--- src/rtl/instr_fetch_if.sv ---
// Instruction memory bus for the LEGLite fetch unit.
// The fetch unit is the master: it raises imem_req with imem_addr and
// holds them until the memory answers with imem_ack and imem_data.
interface instr_fetch_if #(
    parameter int PC_WIDTH = 16
);
    logic                imem_req;
    logic [PC_WIDTH-1:0] imem_addr;
    logic                imem_ack;
    logic [15:0]         imem_data;

    modport master (
        output imem_req,
        output imem_addr,
        input  imem_ack,
        input  imem_data
    );

    modport slave (
        input  imem_req,
        input  imem_addr,
        output imem_ack,
        output imem_data
    );
endinterface

--- src/rtl/instr_fetch.sv ---
// Multi-cycle instruction fetch/sequencer for the LEGLite CPU.
// Owns the PC, the instruction register and the retired-instruction count.
// Runs IDLE -> FETCH -> ISSUE, handshaking with instruction memory in FETCH
// and waiting for the datapath in ISSUE, where the next PC is chosen
// between sequential (pc + 2) and a taken CBZ (pc + sext(offset) << 1).
module instr_fetch #(
    parameter int                  PC_WIDTH = 16,
    parameter logic [PC_WIDTH-1:0] RESET_PC = '0
) (
    input  logic                 clock,
    input  logic                 reset_n,
    input  logic                 halt,
    instr_fetch_if.master        imem,
    output logic [15:0]          instr,
    output logic [2:0]           opcode,
    output logic                 instr_valid,
    input  logic                 exec_done,
    input  logic                 branch,
    input  logic                 zero,
    output logic [PC_WIDTH-1:0]  pc,
    output logic [PC_WIDTH-1:0]  icount
);

    typedef enum logic [1:0] {
        IDLE  = 2'd0,
        FETCH = 2'd1,
        ISSUE = 2'd2
    } state_t;

    state_t              state;
    state_t              state_next;
    logic                fetch_done;
    logic                retire;
    logic [PC_WIDTH-1:0] branch_offset;
    logic [PC_WIDTH-1:0] pc_next;

    // Strobes only count in the state that owns them; stray acks or
    // exec_done pulses elsewhere fall through without effect.
    assign fetch_done = (state == FETCH) && imem.imem_ack;
    assign retire     = (state == ISSUE) && exec_done;

    // CBZ offset is a signed 10-bit halfword count relative to the CBZ itself.
    assign branch_offset = {{(PC_WIDTH-11){instr[12]}}, instr[12:3], 1'b0};
    assign pc_next       = (branch && zero) ? (pc + branch_offset)
                                            : (pc + PC_WIDTH'(2));

    // Bus and issue outputs are pure decodes of the state register.
    assign imem.imem_req  = (state == FETCH);
    assign imem.imem_addr = pc;
    assign instr_valid    = (state == ISSUE);
    assign opcode         = instr[15:13];

    // Next-state decode; halt is only honoured when leaving IDLE or ISSUE.
    always_comb begin
        state_next = state;
        case (state)
            IDLE:    if (!halt)      state_next = FETCH;
            FETCH:   if (fetch_done) state_next = ISSUE;
            ISSUE:   if (retire)     state_next = halt ? IDLE : FETCH;
            default:                 state_next = IDLE;
        endcase
    end

    // State register.
    always_ff @(posedge clock or negedge reset_n) begin
        if (!reset_n) state <= IDLE;
        else          state <= state_next;
    end

    // Instruction register loads on the acknowledged fetch edge.
    always_ff @(posedge clock or negedge reset_n) begin
        if (!reset_n)        instr <= 16'h0000;
        else if (fetch_done) instr <= imem.imem_data;
    end

    // PC and retired count advance together when the datapath finishes.
    always_ff @(posedge clock or negedge reset_n) begin
        if (!reset_n) begin
            pc     <= RESET_PC;
            icount <= '0;
        end else if (retire) begin
            pc     <= pc_next;
            icount <= icount + PC_WIDTH'(1);
        end
    end

endmodule

--- src/flat_wrapper.sv ---
// flat-port wrapper written by rule: the top's interface ports become plain ports
module instr_fetch_flat 
#(
    parameter int                  PC_WIDTH = 16,
    parameter logic [PC_WIDTH-1:0] RESET_PC = '0
)
  (clock, reset_n, halt, instr, opcode, instr_valid, exec_done, branch, zero, pc, icount, imem_imem_req, imem_imem_addr, imem_imem_ack, imem_imem_data);
  instr_fetch_if #(.PC_WIDTH(PC_WIDTH)) imem_i ();
  input  logic clock;
  input  logic reset_n;
  input  logic halt;
  output logic [15:0] instr;
  output logic [2:0] opcode;
  output logic instr_valid;
  input  logic exec_done;
  input  logic branch;
  input  logic zero;
  output logic [PC_WIDTH-1:0] pc;
  output logic [PC_WIDTH-1:0] icount;
  output wire logic [$bits(imem_i.imem_req)-1:0] imem_imem_req;
  output wire logic [$bits(imem_i.imem_addr)-1:0] imem_imem_addr;
  input wire logic [$bits(imem_i.imem_ack)-1:0] imem_imem_ack;
  input wire logic [$bits(imem_i.imem_data)-1:0] imem_imem_data;
  assign imem_imem_req = imem_i.imem_req;
  assign imem_imem_addr = imem_i.imem_addr;
  assign imem_i.imem_ack = imem_imem_ack;
  assign imem_i.imem_data = imem_imem_data;
  instr_fetch #(.PC_WIDTH(PC_WIDTH), .RESET_PC(RESET_PC)) u_core (.clock(clock), .reset_n(reset_n), .halt(halt), .imem(imem_i), .instr(instr), .opcode(opcode), .instr_valid(instr_valid), .exec_done(exec_done), .branch(branch), .zero(zero), .pc(pc), .icount(icount));
endmodule
--- config.mk ---
export PLATFORM = asap7
export DESIGN_NAME = instr_fetch_flat
export DESIGN_NICKNAME = d
export VERILOG_FILES = /design/src/rtl/instr_fetch_if.sv /design/src/rtl/instr_fetch.sv /design/src/flat_wrapper.sv
export SDC_FILE = /design/constraint.sdc
export NUM_CORES = 1
export LEC_CHECK = 0
export BUFFER_PORTS_ARGS = -buffer_cell BUFx2_ASAP7_75t_R
export CAP_MARGIN = 10
export CORE_UTILIZATION = 40
export CORNER = BC
export DETAILED_ROUTE_END_ITERATION = 10
export PLACE_DENSITY = 0.66
export SETUP_SLACK_MARGIN = 15.0
export SYNTH_ARGS = -nofsm -noshare
export SYNTH_HDL_FRONTEND = slang
export SYNTH_SLANG_ARGS = --single-unit
--- constraint.sdc ---
# times in ps, capacitances in fF
create_clock -name clock -period 280 [get_ports clock]
set_input_delay 56 -clock clock [delete_from_list [all_inputs] [get_ports clock]]
set_output_delay 56 -clock clock [all_outputs]
set_load 5 [all_outputs]
--- asap7_excerpts/config.mk ---
# Excerpt of asap7/config.mk
# A value set with ?= is a default, which the design's own settings replace.
export DONT_USE_CELLS          = *x1p*_ASAP7* *xp*_ASAP7*
export DONT_USE_CELLS          += SDF* ICG*
export PLACE_DENSITY ?= 0.60
export MIN_ROUTING_LAYER       ?= M2
export MIN_CLK_ROUTING_LAYER   ?= M4
export MAX_ROUTING_LAYER       ?= M7
--- asap7_excerpts/tech.lef ---
# Excerpt of asap7/lef/asap7_tech_1x_201209.lef
LAYER M1
  TYPE ROUTING ;
  DIRECTION VERTICAL ;
  PITCH 0.036 ;
  WIDTH 0.018 ;
END M1
LAYER M2
  TYPE ROUTING ;
  DIRECTION HORIZONTAL ;
  WIDTH 0.018 ;
  PITCH 0.045 0.036 ;
END M2
LAYER M3
  TYPE ROUTING ;
  DIRECTION VERTICAL ;
  PITCH 0.036 ;
  WIDTH 0.018 ;
END M3
LAYER M4
  TYPE ROUTING ;
  DIRECTION HORIZONTAL ;
  PITCH 0.048 ;
  WIDTH 0.024 ;
END M4
LAYER M5
  TYPE ROUTING ;
  DIRECTION VERTICAL ;
  PITCH 0.048 ;
  WIDTH 0.024 ;
END M5
LAYER M6
  TYPE ROUTING ;
  DIRECTION HORIZONTAL ;
  PITCH 0.064 ;
  WIDTH 0.032 ;
END M6
LAYER M7
  TYPE ROUTING ;
  DIRECTION VERTICAL ;
  PITCH 0.064 ;
  WIDTH 0.032 ;
  TYPE ROUTING ;
  DIRECTION VERTICAL ;
END M7
# Excerpt of asap7/lef/asap7sc7p5t_28_R_1x_220121a.lef
SITE asap7sc7p5t
  CLASS CORE ;
  SIZE 0.054 BY 0.270 ;
END asap7sc7p5t
--- asap7_excerpts/setRC.tcl ---
# Excerpt of asap7/setRC.tcl
# kohm/um and fF/um, for estimates until the routed wires are extracted.
set_layer_rc -layer M2 -resistance 4.62311E-02 -capacitance 1.84542E-01
set_layer_rc -layer M3 -resistance 3.63251E-02 -capacitance 1.53955E-01
set_layer_rc -layer M4 -resistance 2.03083E-02 -capacitance 1.89434E-01
set_layer_rc -layer M5 -resistance 1.93005E-02 -capacitance 1.71593E-01
set_layer_rc -layer M6 -resistance 1.18619E-02 -capacitance 1.76146E-01
set_layer_rc -layer M7 -resistance 1.25311E-02 -capacitance 1.47030E-01
set_wire_rc -signal -resistance 3.23151E-02 -capacitance 1.73323E-01
set_wire_rc -clock -resistance 5.13971E-02 -capacitance 1.44549E-01
--- asap7_excerpts/cells.lib ---
/* An excerpt, not the whole library; the values are those that the flow read. Cells: for some kinds
   of gate, the type with the most total area after synthesis of run 1. It also covers part of the
   worst setup path after layout of run 1. Delay tables are given for some arcs of that path, cut to
   the rows and columns near its slews and loads. Of an arc's conditions, only those that set its
   delay on the path are kept. The other tables are samples, cut to their first index points. All
   files have the units and conditions of the first. Everything else is left out. */
/* asap7/lib/NLDM/asap7sc7p5t_AO_RVT_FF_nldm_211120.lib.gz */
library (asap7sc7p5t_AO_RVT_FF_nldm_211120) {
  delay_model : table_lookup;
  capacitive_load_unit (1,ff);
  leakage_power_unit : "1pW";
  time_unit : "1ps";
  voltage_unit : "1V";
  nom_temperature : 0;
  nom_voltage : 0.77;
  operating_conditions (PVT_0P77V_0C) {
    process : 1;
    temperature : 0;
    voltage : 0.77;
  }
  lu_table_template (delay_template_7x7_x1) {
    variable_1 : input_net_transition;
    variable_2 : total_output_net_capacitance;
  }
  cell (AO21x1_ASAP7_75t_R) {
    area : 0.08748;
    leakage_power () {
      value : 82.0151;
    }
    pin (Y) {
      direction : output;
      function : "(A1 * A2) + (B)";
    }
    pin (A1) {
      direction : input;
      capacitance : 0.620008;
      rise_capacitance : 0.620008;
      fall_capacitance : 0.611597;
    }
    pin (A2) {
      direction : input;
      capacitance : 0.634173;
      rise_capacitance : 0.634173;
      fall_capacitance : 0.634001;
    }
    pin (B) {
      direction : input;
      capacitance : 0.634463;
      rise_capacitance : 0.626818;
      fall_capacitance : 0.634463;
    }
  }
  cell (AO31x2_ASAP7_75t_R) {
    area : 0.23328;
    pin (Y) {
      direction : output;
      function : "(A1 * A2 * A3) + (B)";
      timing () {
        related_pin : "B";
        timing_sense : positive_unate;
        timing_type : combinational;
        when : "(A1 * A2 * !A3)";
        cell_rise (delay_template_7x7_x1) {
          index_1 ("20, 40, 80");
          index_2 ("1.44, 2.88");
          values ( \
            "21.6374, 24.4709", \
            "26.4689, 29.3937", \
            "33.3288, 36.4531" \
          );
        }
      }
    }
    pin (A1) {
      direction : input;
      capacitance : 1.23661;
      rise_capacitance : 1.22024;
      fall_capacitance : 1.23661;
    }
    pin (A2) {
      direction : input;
      capacitance : 1.15767;
      rise_capacitance : 1.15767;
      fall_capacitance : 1.15603;
    }
    pin (A3) {
      direction : input;
      capacitance : 1.1476;
      rise_capacitance : 1.1476;
      fall_capacitance : 1.14603;
    }
    pin (B) {
      direction : input;
      capacitance : 0.995971;
      rise_capacitance : 0.995971;
      fall_capacitance : 0.99529;
    }
  }
}
/* asap7/lib/NLDM/asap7sc7p5t_INVBUF_RVT_FF_nldm_220122.lib.gz */
library (asap7sc7p5t_INVBUF_RVT_FF_nldm_211120) {
  cell (BUFx2_ASAP7_75t_R) {
    area : 0.0729;
    leakage_power () {
      value : 86.9786;
    }
    pin (Y) {
      direction : output;
      function : "A";
    }
    pin (A) {
      direction : input;
      capacitance : 0.577042;
      rise_capacitance : 0.577042;
      fall_capacitance : 0.576706;
    }
  }
  cell (INVx1_ASAP7_75t_R) {
    area : 0.04374;
    leakage_power () {
      value : 32.6162;
    }
    pin (Y) {
      direction : output;
      function : "!A";
    }
    pin (A) {
      direction : input;
      capacitance : 0.683716;
      rise_capacitance : 0.683678;
      fall_capacitance : 0.683716;
    }
  }
}
/* asap7/lib/NLDM/asap7sc7p5t_OA_RVT_FF_nldm_211120.lib.gz */
library (asap7sc7p5t_OA_RVT_FF_nldm_211120) {
  lu_table_template (delay_template_7x7_x1) {
    variable_1 : input_net_transition;
    variable_2 : total_output_net_capacitance;
  }
  cell (OA211x2_ASAP7_75t_R) {
    area : 0.11664;
    pin (Y) {
      direction : output;
      function : "(A1 * B * C) + (A2 * B * C)";
      timing () {
        related_pin : "B";
        timing_sense : positive_unate;
        timing_type : combinational;
        when : "(A1 * A2 * C)";
        cell_fall (delay_template_7x7_x1) {
          index_1 ("10, 20, 40");
          index_2 ("1.44, 2.88");
          values ( \
            "27.1545, 30.0301", \
            "30.2822, 33.1619", \
            "37.2423, 40.0897" \
          );
        }
      }
    }
    pin (A1) {
      direction : input;
      capacitance : 0.541166;
      rise_capacitance : 0.536639;
      fall_capacitance : 0.541166;
    }
    pin (A2) {
      direction : input;
      capacitance : 0.570419;
      rise_capacitance : 0.570067;
      fall_capacitance : 0.570419;
    }
    pin (B) {
      direction : input;
      capacitance : 0.437017;
      rise_capacitance : 0.437017;
      fall_capacitance : 0.430291;
    }
    pin (C) {
      direction : input;
      capacitance : 0.447261;
      rise_capacitance : 0.447261;
      fall_capacitance : 0.439142;
    }
  }
  cell (OA21x2_ASAP7_75t_R) {
    area : 0.10206;
    pin (Y) {
      direction : output;
      function : "(A1 * B) + (A2 * B)";
      timing () {
        related_pin : "A2";
        timing_sense : positive_unate;
        timing_type : combinational;
        cell_fall (delay_template_7x7_x1) {
          index_1 ("10, 20, 40");
          index_2 ("1.44, 2.88");
          values ( \
            "18.2879, 20.7219", \
            "21.2878, 23.7336", \
            "25.9783, 28.526" \
          );
        }
      }
      timing () {
        related_pin : "B";
        timing_sense : positive_unate;
        timing_type : combinational;
        when : "(A1 * !A2)";
        cell_fall (delay_template_7x7_x1) {
          index_1 ("10, 20");
          index_2 ("1.44, 2.88, 5.76");
          values ( \
            "14.1212, 16.2854, 20.017", \
            "17.225, 19.4093, 23.1649" \
          );
        }
      }
    }
    pin (A1) {
      direction : input;
      capacitance : 0.618357;
      rise_capacitance : 0.61012;
      fall_capacitance : 0.618357;
    }
    pin (A2) {
      direction : input;
      capacitance : 0.64849;
      rise_capacitance : 0.64849;
      fall_capacitance : 0.648421;
    }
    pin (B) {
      direction : input;
      capacitance : 0.636321;
      rise_capacitance : 0.636321;
      fall_capacitance : 0.629252;
    }
  }
}
/* asap7/lib/NLDM/asap7sc7p5t_SIMPLE_RVT_FF_nldm_211120.lib.gz */
library (asap7sc7p5t_SIMPLE_RVT_FF_nldm_250407) {
  lu_table_template (delay_template_7x7) {
    variable_1 : input_net_transition;
    variable_2 : total_output_net_capacitance;
  }
  cell (FAx1_ASAP7_75t_R) {
    area : 0.20412;
    pin (CON) {
      direction : output;
      function : "(!A * !B) + (!A * !CI) + (!B * !CI)";
      timing () {
        related_pin : "CI";
        timing_sense : negative_unate;
        timing_type : combinational;
        when : "(A * !B)";
        cell_fall (delay_template_7x7) {
          index_1 ("5, 10, 20");
          index_2 ("1.44, 2.88, 5.76");
          values ( \
            "14.0294, 19.9788, 31.7355", \
            "15.5025, 21.48, 33.2613", \
            "18.5059, 24.4997, 36.3204" \
          );
        }
      }
    }
    pin (SN) {
      direction : output;
      function : "(A * B * !CI) + (A * !B * CI) + (!A * B * CI) + (!A * !B * !CI)";
    }
    pin (A) {
      direction : input;
      capacitance : 2.04328;
      rise_capacitance : 2.04328;
      fall_capacitance : 2.0414;
    }
    pin (B) {
      direction : input;
      capacitance : 2.24198;
      rise_capacitance : 2.23871;
      fall_capacitance : 2.24198;
    }
    pin (CI) {
      direction : input;
      capacitance : 1.65129;
      rise_capacitance : 1.64904;
      fall_capacitance : 1.65129;
    }
  }
  cell (XNOR2x2_ASAP7_75t_R) {
    area : 0.16038;
    cell_leakage_power : 154.365;
    leakage_power () {
      value : 154.365;
    }
    pin (Y) {
      direction : output;
      function : "(A * B) + (!A * !B)";
      timing () {
        related_pin : "B";
        timing_sense : non_unate;
        timing_type : combinational;
        cell_rise (delay_template_7x7) {
          index_1 ("5, 10, 20");
          index_2 ("1.44, 2.88");
          values ( \
            "20.2804, 22.5535", \
            "21.748, 24.0141", \
            "24.3823, 26.647" \
          );
        }
      }
    }
    pin (A) {
      direction : input;
      capacitance : 1.08224;
      rise_capacitance : 1.07583;
      fall_capacitance : 1.08224;
    }
    pin (B) {
      direction : input;
      capacitance : 1.01434;
      rise_capacitance : 1.01434;
      fall_capacitance : 0.918217;
    }
  }
}
/* asap7/lib/NLDM/asap7sc7p5t_SEQ_RVT_FF_nldm_220123.lib */
library (asap7sc7p5t_SEQ_RVT_FF_nldm_220123) {
  lu_table_template (delay_template_7x7) {
    variable_1 : input_net_transition;
    variable_2 : total_output_net_capacitance;
  }
  power_lut_template (passive_power_template_7x1) {
    variable_1 : input_transition_time;
  }
  cell (DFFASRHQNx1_ASAP7_75t_R) {
    area : 0.37908;
    leakage_power () {
      value : 190.671;
    }
    pin (QN) {
      direction : output;
      function : "IQN";
      timing () {
        related_pin : "CLK";
        timing_sense : non_unate;
        timing_type : rising_edge;
        cell_rise (delay_template_7x7) {
          index_1 ("10, 20, 40, 80");
          index_2 ("2.88, 5.76, 11.52");
          values ( \
            "47.8334, 57.5094, 74.0094", \
            "50.5411, 60.2201, 76.7139", \
            "54.4694, 64.1477, 80.6348", \
            "59.6159, 69.2883, 85.7843" \
          );
        }
      }
    }
    pin (CLK) {
      direction : input;
      capacitance : 0.503152;
      rise_capacitance : 0.503152;
      fall_capacitance : 0.502958;
      internal_power () {
        when : "(!D * !RESETN * !SETN * !QN)";
        rise_power (passive_power_template_7x1) {
          index_1 ("5, 10");
          values ( \
            "0.3345, 0.32966" \
          );
        }
      }
    }
    pin (D) {
      direction : input;
      capacitance : 0.623429;
      rise_capacitance : 0.623429;
      fall_capacitance : 0.620511;
    }
    pin (RESETN) {
      direction : input;
      capacitance : 0.802909;
      rise_capacitance : 0.802909;
      fall_capacitance : 0.800303;
    }
    pin (SETN) {
      direction : input;
      capacitance : 1.16446;
      rise_capacitance : 1.16211;
      fall_capacitance : 1.16446;
    }
    ff (IQN,IQNN) {
      clear : "!SETN";
      clocked_on : "CLK";
      next_state : "!D";
      preset : "!RESETN";
    }
  }
}
**Use of the excerpt's cells after synthesis of run 1**

Cells by type:

| cell | count | area of all instances (µm²) |
|---|---|---|
| DFFASRHQNx1 | 49 | 18.575 |
| XNOR2x2 | 27 | 4.330 |
| AO21x1 | 41 | 3.587 |
| BUFx2 | 42 | 3.062 |
| INVx1 | 56 | 2.449 |
| OA21x2 | 13 | 1.327 |
| OA211x2 | 7 | 0.816 |
| AO31x2 | 1 | 0.233 |
| FAx1 | 1 | 0.204 |
| types not in the excerpt (27) | 140 | 14.245 |
| all cells | 377 | 48.828 |

**Cell delays on the worst setup path of the routed design of run 1**

Loads are pin plus wire capacitance. Wire resistance can move a delay away from a plain table lookup.

- Path type: register -> register
- Launch clock arrival: 44.2 ps

Arcs:

| cell | arc | transitions | wire delay to the input (ps) | slew at the input (ps) | load capacitance (fF) | cell delay (ps) | arrival at the output (ps) |
|---|---|---|---|---|---|---|---|
| DFFASRHQNx1 | CLK to QN | rise to rise | 0.0 | 22.4 | 4.14 | 55.1 | 99.3 |
| AO31x2 | B to Y | rise to rise | 0.2 | 35.8 | 2.54 | 27.6 | 127.1 |
| FAx1 | CI to CON | rise to fall | 0.2 | 13.8 | 2.04 | 19.1 | 146.4 |
| OA211x2 | B to Y | fall to fall | 0.1 | 32.3 | 1.11 | 33.9 | 180.4 |
| OA31x2 | A2 to Y | fall to fall | 0.1 | 10.3 | 3.14 | 20.9 | 201.4 |
| OA21x2 | B to Y | fall to fall | 0.3 | 14.3 | 2.19 | 16.5 | 218.2 |
| OA21x2 | A1 to Y | fall to fall | 0.2 | 10.2 | 2.04 | 19.0 | 237.5 |
| OA21x2 | A2 to Y | fall to fall | 0.1 | 10.0 | 0.72 | 17.1 | 254.7 |
| AO21x1 | B to Y | fall to fall | 0.1 | 6.4 | 0.97 | 16.0 | 270.8 |
| XNOR2x2 | B to Y | fall to rise | 0.0 | 8.5 | 0.72 | 20.1 | 290.9 |

- Data arrival time: 291.0 ps
- Required time: 311.5 ps
- Path slack: 20.5 ps

==> results of run 1 <==
==> stage by stage <==
stage	cell area, µm²	hold WS (ps)	std cells	total power [µW]
after CTS	60.0	20.6	588	1930
final	60.1	20.4	590	1930
after detailed placement	59.2	42.0	580	1790
after floorplan	51.2	39.1	426	1550
after global placement	59.2	41.7	580	1780
after global routing	60.1	19.6	590	2000
==> critical path: stages (launching register included) <==
cell and delay (ps):
DFFASRHQNx1 55, AO31x2 28, FAx1 19, OA211x2 34, OA31x2 21, OA21x2 17, OA21x2 19, OA21x2 17
AO21x1 16, XNOR2x2 20
==> cell families after synthesis <==
family / Yosys count / share of synthesized area (%)
AOI/OAI and AO/OA: 85 / 18.8
xor gates and xnor gates: 31 / 10.2
adders and majority gates: 8 / 2.30
buffers and inverters: 99 / 11.4
DFF: 49 / 38.0
other: 2 / 0.179
and+or+nand+nor: 103 / 19.1
==> registers in the layout, summed over array words and instances, names as in the netlist <==
signal,flops
u_core.icount,16
u_core.instr,16
u_core.imem.imem_addr,15
u_core.state,2
==> routing by layer <==
layer,vias to the layer above,track usage (%),wire [µm]
M7,-,0,0
M6,0,0,0
M5,0,2.26,49
M4,53,3.00,81
M3,188,14.6,472
M2,1978,15.9,397
M1,1421,-,-
==> cell type report <==
class	instances	area share, %
timing repair buffer	118	15.0
sequential	49	30.9
multi-input combinational	227	41.1
tie	51	3.71
tap	80	3.88
inverter	57	4.17
clock inverter	2	0.291
clock buffer	6	0.970
==> how the worst max path moves through the flow <==
stage / startpoint / end / depth (start not counted) / slack, ps
floorplan: branch / u_core.imem.imem_addr[15]$_DFFE_PN0P_ / 11 / -6
global placement: zero / u_core.imem.imem_addr[15]$_DFFE_PN0P_ / 11 / -3
detailed placement: zero / u_core.imem.imem_addr[15]$_DFFE_PN0P_ / 11 / -6
CTS: u_core.imem.imem_addr[7]$_DFFE_PN0P_ / u_core.imem.imem_addr[14]$_DFFE_PN0P_ / 8 / 16
global route: u_core.instr[9]$_DFFE_PN0P_ / u_core.imem.imem_addr[14]$_DFFE_PN0P_ / 9 / 15
finish: u_core.imem.imem_addr[1]$_DFFE_PN0P_ / u_core.imem.imem_addr[11]$_DFFE_PN0P_ / 9 / 20
==> cells in the mapped netlist, types with 8 or more instances <==
cell / n
AND2x2: 16
BUFx2: 42
INVx1: 56
DFFASRHQNx1: 49
XNOR2x2: 27
OR3x1: 18
AO21x1: 41
OA21x2: 13
NAND2x1: 13
NOR2x1: 23
OAI21x1: 8
OR4x1: 12
==> what timing repair did <==
item / CTS / global route
setup buffers: 0 / 2
endpoints found under the hold margin: 0 / 0
setup endpoints to repair: 0 / 3
==> power by group <==
part / internal, µW / switching (µW) / leakage, µW / total, µW
logic: 571 / 660 / 0.0268 / 1230
clock network: 52.4 / 91.6 / 0.000554 / 144
registers: 405 / 148 / 0.00581 / 554
==> run_results.csv, run 1 <==
group,metric,value,unit
drt,first_pass_iters,3,
timing,max_freq,3850,MHz
drt,vias,3640,
cts,cts-root-buf,"BUFx4",
drt,post_drt_wl_per_cell,1.70,µm
worst_setup_path,r2r_end,"u_core.imem.imem_addr[11]$_DFFE_PN0P_",
drt,ant_nets,0,
worst_setup_path,reg2reg_slack,20,ps
cells_and_area,n_fill_cell,653,
grt,grt_pass1_wl,1600,µm
floorplan,num_rows,40,
cts,insertion_delay,45,ps
timing,finalHoldViolCount,0,
cells_and_area,drive_gt1_share,42.0,%
cells_and_area,syn2layout_area_growth,23.2,%
cells_and_area,final_common_cell,"BUFx2",
logic_synthesis,yosysSeqAreaShare,38.0,%
worst_setup_path,critical_path_class,"reg -> reg",
cts,htreeDepth,2,
grt,grt_pass1_vias,3471,
run_status,status,"finished clean",
timing,setup-violations-final,0,
logic_synthesis,ys_types,36,
drt,drcViolationCount,0,
floorplan,core,119,µm²
logic_synthesis,syn_inst,377,
cells_and_area,post-route-util,50.6,%
timing,maxSlewViolCount,0,
logic_synthesis,yosys.area.top_type,"DFFASRHQNx1",
logic_synthesis,syn_area,48.8,µm²
timing,layout_min_cycle_time,260,ps
cts,cts_resized,0,
worst_setup_path,reg2reg_depth,9,
cts,numCtsBuffers,5,
floorplan,die_y,13.0,µm
drt,drt_iter0_markers,64,
logic_synthesis,synthTopCellsByArea,"DFFASRHQNx1 (38%), XNOR2x2 (8.9%), AO21x1 (7.3%), BUFx2 (6.3%), INVx1 (5.0%)",
floorplan,die-area,170,µm²
drt,routed_wirelength,1000,µm
floorplan,start_util,41.0,%
min_path,hp-start,"imem_imem_data[10]",
min_path,min_to,"u_core.instr[10]$_DFFE_PN0P_",
timing,min_period_over_period,92.7,%
power_and_ir_drop,p_leak,0.0331,µW
grt,gr-total-overflow,0,
worst_setup_path,end_kind,"flop",
logic_synthesis,yosysWarnings,1,
cts,clkSlewWorstSetupHoldPaths,24,ps
worst_setup_path,required,312,ps
logic_synthesis,ys.flop_type,"DFFASRHQNx1",
placed_design,pre_cts_ws,-5.65,ps
floorplan,pin_count,92,
cells_and_area,fin_nets,533,
floorplan,die_x,13.0,µm
min_path,hp-class,"in -> reg",
drt,vias_per_cell,6.17,
logic_synthesis,async_flop_share,100,%
logic_synthesis,ys_seq_elements,49,
cts,cts_tree,"done",
timing,fin_skew,3.80,ps
cells_and_area,seqCellArea,18.6,µm²
timing,relSlewSlack,46.7,%
power_and_ir_drop,irDropWorstVdd,12.6,mV
worst_setup_path,cp.arrival,291,ps
worst_setup_path,r2r_start,"u_core.imem.imem_addr[1]$_DFFE_PN0P_",
placed_design,place.gp.congestion,0.554,
cells_and_area,n_antenna_cell,0,
cells_and_area,multi_input_area,24.7,µm²
logic_synthesis,syn_avg_cell_area,0.130,µm²
timing,worst_slack,20.5,ps
power_and_ir_drop,powerDensity,32100,nW/µm²
logic_synthesis,synthDominantCellAreaShare,38.0,%
grt,track_usage,7.28,%
min_path,whs_path_depth,2,
cts,clockBufferDepth,2,
cts,cts_hold_buf,0,
timing,fin_setup_tns,0,ps
cts,cts_sinks,49,
cells_and_area,final_cell_mix,"BUFx2 (90), INVx1 (56), DFFASRHQNx1 (49), TIEHIx1 (49), AO21x1 (41)",
timing,rsz0062_at_grt,"true",
worst_setup_path,startpoint_type,"flop",
grt,grt_start_max_net_pins,50,
placed_design,hpwl,790,µm
run,maxCapViolations,0,
worst_setup_path,worst-path-max-fanout,3,
placed_design,io_buffer_count,89,
timing,tightest_slew,171,ps
No activity file was read; power rests on OpenSTA's default activity.
==> run 2, diff against run 1 <==
--- a/config.mk
+++ b/config.mk
@@ -5,12 +5,14 @@
 export SDC_FILE = /design/constraint.sdc
 export NUM_CORES = 1
 export LEC_CHECK = 0
+export ABC_AREA = 1
 export BUFFER_PORTS_ARGS = -buffer_cell BUFx2_ASAP7_75t_R
 export CAP_MARGIN = 10
 export CORE_UTILIZATION = 40
 export CORNER = BC
 export DETAILED_ROUTE_END_ITERATION = 10
 export PLACE_DENSITY = 0.66
+export RECOVER_POWER = 25
 export SETUP_SLACK_MARGIN = 15.0
 export SYNTH_ARGS = -nofsm -noshare
 export SYNTH_HDL_FRONTEND = slang
==> run 2 against run 1 <==
Fmax increased by 13%. Non-clock buffer count down 22. Global-route usage down 0.18 points. Total power shrank 9.5%. Area after synthesis increased by 6.4%. Clock power grew 16%. Hold slack gained 0.28 ps. Core utilization down 0.95 points. Critical path depth is 1 higher. Critical path type unchanged.
==> run_results.csv, run 2 <==
group,metric,value,unit
run_status,status,"finished clean",
placed_design,placed_cells,605,
drt,first_pass_iters,3,
cts,cts_hold_buf,0,
floorplan,die-area,179,µm²
floorplan,die_y,13.4,µm
cts,cts_tree,"done",
worst_setup_path,crit_family,"flip-flops",
worst_setup_path,worstPathBufferInverterCount,2,
cts,clkSlewWorstSetupHoldPaths,22,ps
timing,fin_skew,2.89,ps
placed_design,hpwl,808,µm
worst_setup_path,end_kind,"flop",
timing,tightest_slew,167,ps
drt,post_drt_wl_per_cell,1.65,µm
cells_and_area,n_antenna_cell,0,
logic_synthesis,yosys.area.top_type,"DFFASRHQNx1",
min_path,hp-class,"in -> reg",
logic_synthesis,yosysSeqAreaShare,35.7,%
drt,drt_iter0_markers,34,
cells_and_area,fin_area,62.3,µm²
cts,insertion_delay,45,ps
floorplan,core,126,µm²
logic_synthesis,synthDominantCellAreaShare,35.7,%
run,maxCapViolations,0,
drt,vias,3564,
cts,cts_sinks,49,
logic_synthesis,async_flop_share,100,%
logic_synthesis,syn_avg_cell_area,0.128,µm²
worst_setup_path,cpMostUsedCell,"AOI21x1",
cells_and_area,syn2layout_area_growth,19.8,%
cts,cts-root-buf,"BUFx4",
floorplan,start_util,41.4,%
logic_synthesis,ys.flop_type,"DFFASRHQNx1",
drt,ant_nets,0,
logic_synthesis,syn_inst,407,
floorplan,die_x,13.4,µm
timing,worst_slack,50.4,ps
cts,cts_resized,0,
timing,relSlewSlack,47.7,%
floorplan,pin_count,92,
logic_synthesis,syn_area,52.0,µm²
grt,grt_pass1_wl,1650,µm
worst_setup_path,crit_path_cell_trace,"AOI21x1, INVx1, FAx1, AOI211x1, NOR2x1, BUFx3, NAND3x2, NAND3x1, NAND2x1, AOI21x1",
cells_and_area,post-route-util,49.6,%
worst_setup_path,worst-path-max-fanout,4,
grt,track_usage,7.11,%
cells_and_area,fin_nets,554,
timing,finalHoldViolCount,0,
drt,routed_wirelength,1010,µm
timing,min_period_over_period,82.0,%
grt,grt_start_max_net_pins,50,
cells_and_area,n_fill_cell,679,
drt,m3WireLength,474,µm
worst_setup_path,required,312,ps
drt,m2_length,399,µm
cells_and_area,drive_gt1_share,33.1,%
logic_synthesis,synth.most_common_cell,"INVx1",
cts,clockBufferDepth,2,
power_and_ir_drop,p_leak,0.0332,µW
cts,htreeDepth,2,
timing,layout_min_cycle_time,230,ps
cells_and_area,final_common_cell,"BUFx2",
timing,max_freq,4360,MHz
timing,setup-violations-final,0,
grt,grt_pass1_vias,3478,
worst_setup_path,slowest_stage,"DFFASRHQNx1",
worst_setup_path,cp.arrival,261,ps
cts,post-cts-setup-buffers,0,
placed_design,pre_cts_ws,13.9,ps
drt,drcViolationCount,0,
cells_and_area,final_cell_mix,"BUFx2 (89), INVx1 (78), DFFASRHQNx1 (49), TIEHIx1 (49), NOR2x1 (47)",
drt,wl_m4,97,µm
placed_design,io_buffer_count,89,
placed_design,place.gp.congestion,0.529,
timing,fin_setup_tns,0,ps
logic_synthesis,synthTopCellsByArea,"DFFASRHQNx1 (36%), XOR2x2 (9.0%), NOR2x1 (7.9%), INVx1 (6.6%), AO21x1 (6.1%)",
worst_setup_path,critical_path_class,"reg -> reg",
floorplan,num_rows,41,
grt,gr-total-overflow,0,
timing,maxSlewViolCount,0,
logic_synthesis,synth_common_cells,"INVx1 (78), DFFASRHQNx1 (49), NOR2x1 (47), AO21x1 (36), NAND2x1 (31)",
drt,vias_per_cell,5.81,
power_and_ir_drop,powerDensity,28000,nW/µm²
logic_synthesis,yosysWarnings,1,
placed_design,place_area,61.3,µm²
logic_synthesis,ys_types,32,
timing,rsz0062_at_grt,"false",
cts,numCtsBuffers,5,
power_and_ir_drop,irDropWorstVdd,6.96,mV
worst_setup_path,worst_path_largest_cell_delay,56,ps
logic_synthesis,ys_seq_elements,49,
cells_and_area,finalNonFillerCells,613,
worst_setup_path,startpoint_type,"flop",
run 2: changes by cell type in the layout (fill, tap and decap cells not counted), sizes merged, moves of 21 or more:
cell	previous run	this run
XOR2	3	29
XNOR2	28	7
BUF	124	102
INV	59	81
NAND2	13	36
NOR2	23	52
run 2: stage by stage:
step	power [µW]	hold slack (ps)
6_report	1740	20.7
3_5_place_dp	1590	46.8
2_1_floorplan	1410	39.1
3_3_place_gp	1590	46.1
5_1_grt	1810	18.6
4_1_cts	1760	20.1
run 2: cell families after synthesis:
family	Yosys count	share of synthesized area [%]
buf+inv	108	11.0
fa+ha+maj	3	0.898
other cells	2	0.168
compound gates	83	16.9
xor+xnor	36	11.2
flops	49	35.7
simple gates	126	24.1
run 2: where the power goes:
part           switching, µW  internal (µW)  leakage, µW
Combinational            667            441       0.0269
Sequential               108            363      0.00549
Clock                   94.1           72.5     0.000756
Total                    869            876       0.0332
run 2: layout make-up:
cell class	instances	area, µm²	area share [%]
inverter	79	3.47	5.57
sequential	49	18.6	29.8
clock inverter	2	0.190	0.304
clock buffer	6	0.744	1.19
tie	51	2.23	3.58
multi-input combinational	248	27.6	44.3
tap	82	2.39	3.84
timing repair buffer	96	7.10	11.4
run 2: per-layer routing:
metal | share of wire, % | up-vias | GRT usage [%]
M5 | 3.7 | 0 | 2.05
M2 | 40 | 1936 | 15.8
M1 | - | 1409 | -
M3 | 47 | 168 | 13.7
M6 | 0 | 0 | 0
M4 | 9.6 | 51 | 3.39
M7 | 0 | - | 0
run 2: worst paths after layout:
path / startpoint / endpoint / slack (ps) / cells past startpoint
min in group asynchronous: reset_n / u_core.imem.imem_addr[15]$_DFFE_PN0P_ / 39 / 1
max: u_core.instr[3]$_DFFE_PN0P_ / u_core.imem.imem_addr[13]$_DFFE_PN0P_ / 50 / 10
max in group asynchronous: reset_n / u_core.imem.imem_addr[2]$_DFFE_PN0P_ / 207 / 1
min: imem_imem_data[15] / u_core.instr[15]$_DFFE_PN0P_ / 21 / 2
min reg2reg: u_core.state[0]$_DFFE_PN0P_ / u_core.state[0]$_DFFE_PN0P_ / 47 / 1
max reg2reg: u_core.instr[3]$_DFFE_PN0P_ / u_core.imem.imem_addr[13]$_DFFE_PN0P_ / 50 / 10
==> run 3, diff against run 2 <==
--- a/config.mk
+++ b/config.mk
@@ -11,7 +11,6 @@
 export CORE_UTILIZATION = 40
 export CORNER = BC
 export DETAILED_ROUTE_END_ITERATION = 10
-export PLACE_DENSITY = 0.66
 export RECOVER_POWER = 25
 export SETUP_SLACK_MARGIN = 15.0
 export SYNTH_ARGS = -nofsm -noshare
==> constraint.sdc (replaced) <==
# times in ps, capacitances in fF
create_clock -name clock -period 215 [get_ports clock]
set_input_delay 43 -clock clock [delete_from_list [all_inputs] [get_ports clock]]
set_output_delay 43 -clock clock [all_outputs]
set_load 5 [all_outputs]
==> run 3 against run 2 <==
Design area grew 10%. Combinational power up 58%. Final cell count increased by 10%. Clock power up 14%. Worst setup slack worse by 39 ps. Fmax grew 13%. Global-route usage rose by 0.43 points. Via count grew 5.9%. Sequential share of layout area shrank 2.7 points. Clock skew barely moved. Sequential cell count stayed put. Critical path type unchanged. Largest cell class unchanged.
==> run_results.csv, run 3 (synthesized netlist as in run 2, its figures left out) <==
group,metric,value,unit
worst_setup_path,cp.arrival,236,ps
cts,insertion_delay,45,ps
cts,clockBufferDepth,2,
timing,max_freq,4900,MHz
placed_design,io_buffer_count,89,
floorplan,die_y,13.4,µm
timing,layout_min_cycle_time,204,ps
grt,track_usage,7.53,%
power_and_ir_drop,p_int,1330,µW
cts,cts-root-buf,"BUFx4",
cells_and_area,fin_area,68.5,µm²
drt,vias,3775,
cells_and_area,final_cell_mix,"BUFx2 (86), INVx1 (74), BUFx3 (69)",
cts,numCtsBuffers,5,
cts,clkSlewWorstSetupHoldPaths,22,ps
cts,htreeDepth,2,
timing,setup-violations-final,0,
drt,drcViolationCount,0,
worst_setup_path,r2r_start,"u_core.state[1]$_DFFE_PN0P_",
floorplan,pin_count,92,
run_status,status,"finished clean",
grt,grt_pass1_wl,1730,µm
run,maxCapViolations,0,
timing,fin_skew,2.89,ps
cts,cts_tree,"done",
placed_design,place.gp.congestion,0.533,
cells_and_area,syn2layout_area_growth,31.9,%
placed_design,hpwl,852,µm
worst_setup_path,worst-path-max-fanout,3,
cells_and_area,finalNonFillerCells,676,
power_and_ir_drop,p_leak,0.0396,µW
timing,maxSlewViolCount,0,
cells_and_area,final_common_cell,"BUFx2",
worst_setup_path,reg2reg_slack,11,ps
worst_setup_path,end_kind,"flop",
power_and_ir_drop,clkPwrFrac,7.6,%
timing,finalHoldViolCount,0,
cells_and_area,fin_nets,617,
placed_design,placed_cells,651,
floorplan,core,126,µm²
cells_and_area,drive_gt1_share,41.9,%
drt,first_pass_iters,2,
drt,ant_nets,0,
timing,relSlewSlack,63.1,%
grt,grt_pass1_vias,3710,
floorplan,num_rows,41,
min_path,hp-class,"in -> async",
timing,fin_setup_tns,0,ps
cells_and_area,multi_input_area,28.1,µm²
timing,min_period_over_period,94.9,%
drt,post_drt_wl_per_cell,1.56,µm
grt,gr-total-overflow,0,
power_and_ir_drop,comb_power_share,69.4,%
cells_and_area,seqCellArea,18.6,µm²
worst_setup_path,startpoint_type,"flop",
floorplan,die-area,179,µm²
power_and_ir_drop,sw_frac_of_total,47.2,%
worst_setup_path,cpMostUsedCell,"NOR2x1",
grt,grt_start_max_net_pins,36,
placed_design,place_area,65.7,µm²
cts,cts_hold_buf,0,
cells_and_area,n_fill_cell,714,
worst_setup_path,required,247,ps
timing,rsz0062_at_grt,"true",
worst_setup_path,reg2reg_depth,9,
timing,whs,0.757,ps
worst_setup_path,worstSetupStartpoint,"u_core.state[1]$_DFFE_PN0P_",
worst_setup_path,slowest_stage,"DFFASRHQNx1",
drt,drt_iter0_markers,39,
cts,cts_sinks,49,
cells_and_area,n_antenna_cell,0,
worst_setup_path,crit_path_cell_trace,"NOR2x2, NAND2x2, NOR2x1, NAND2x1, NOR2x1, AND3x4, NAND2x2, NOR2x1, XOR2x2",
floorplan,die_x,13.4,µm
worst_setup_path,critical_path_class,"reg -> reg",
drt,vias_per_cell,5.58,
floorplan,start_util,41.4,%
power_and_ir_drop,seqPwrFrac,23.0,%
power_and_ir_drop,powerDensity,36800,nW/µm²
power_and_ir_drop,irDropWorstVdd,10.0,mV
timing,tightest_slew,118,ps
power_and_ir_drop,netSwitchingPower,1190,µW
drt,routed_wirelength,1050,µm
worst_setup_path,worst_path_largest_cell_delay,56,ps
-- run 3: per-layer routing --
| metal | wire length (µm) | track usage (%) | vias up |
|---|---|---|---|
| M1 | - | - | 1536 |
| M7 | 0 | 0 | - |
| M3 | 479 | 14.2 | 188 |
| M2 | 417 | 16.8 | 2004 |
| M5 | 46 | 2.84 | 0 |
| M4 | 111 | 3.28 | 47 |
| M6 | 0 | 0 | 0 |
-- run 3: through the flow --
stage | utilization (%) | setup WS, ps | power, µW
finish | 54.6 | 11.0 | 2520
global route | 54.6 | 0.384 | 2620
CTS | 53.9 | 6.94 | 2500
detailed placement | 52.3 | -21.8 | 2280
global placement | 52.3 | -20.6 | 2270
floorplan | - | -13.2 | 1840
-- run 3: path summary, 6_finish.rpt --
kind                                                          to
setup / recovery                   u_core.icount[10]$_DFFE_PN0P_
hold / removal             u_core.imem.imem_addr[12]$_DFFE_PN0P_
setup reg to reg                   u_core.icount[10]$_DFFE_PN0P_
hold reg to reg            u_core.imem.imem_addr[10]$_DFFE_PN0P_
max in group asynchronous          u_core.icount[14]$_DFFE_PN0P_
min in group clock                  u_core.instr[10]$_DFFE_PN0P_
-- run 3: power groups by stage --
stage | Sequential (µW) | Combinational [µW] | Clock, µW
2_1_floorplan | 607 | 1230 | 0
3_3_place_gp | 594 | 1680 | 0
3_5_place_dp | 594 | 1680 | 0
4_1_cts | 583 | 1720 | 197
5_1_grt | 589 | 1830 | 206
6_report | 580 | 1750 | 191
-- run 3: what timing repair did --
item                       CTS  global route
setup endpoints to repair    9            17
setup buffers               10             7
resized for setup            4            12
pin swaps                   13             9
-- run 3: final cells by class --
cell class	count	share of cell area (%)
Multi-Input combinational cell	248	41.0
Sequential cell	49	27.1
Timing Repair Buffer	159	18.9
Inverter	79	5.15
Tap cell	82	3.49
Tie cell	51	3.25
Clock buffer	6	0.851
Clock inverter	2	0.255
-- run 3: critical path, delay by kind of cell (launching register included) --
family	cells	cell delay [ps]
and+or+nand+nor	8	109
DFF	1	56
xor gates and xnor gates	1	25
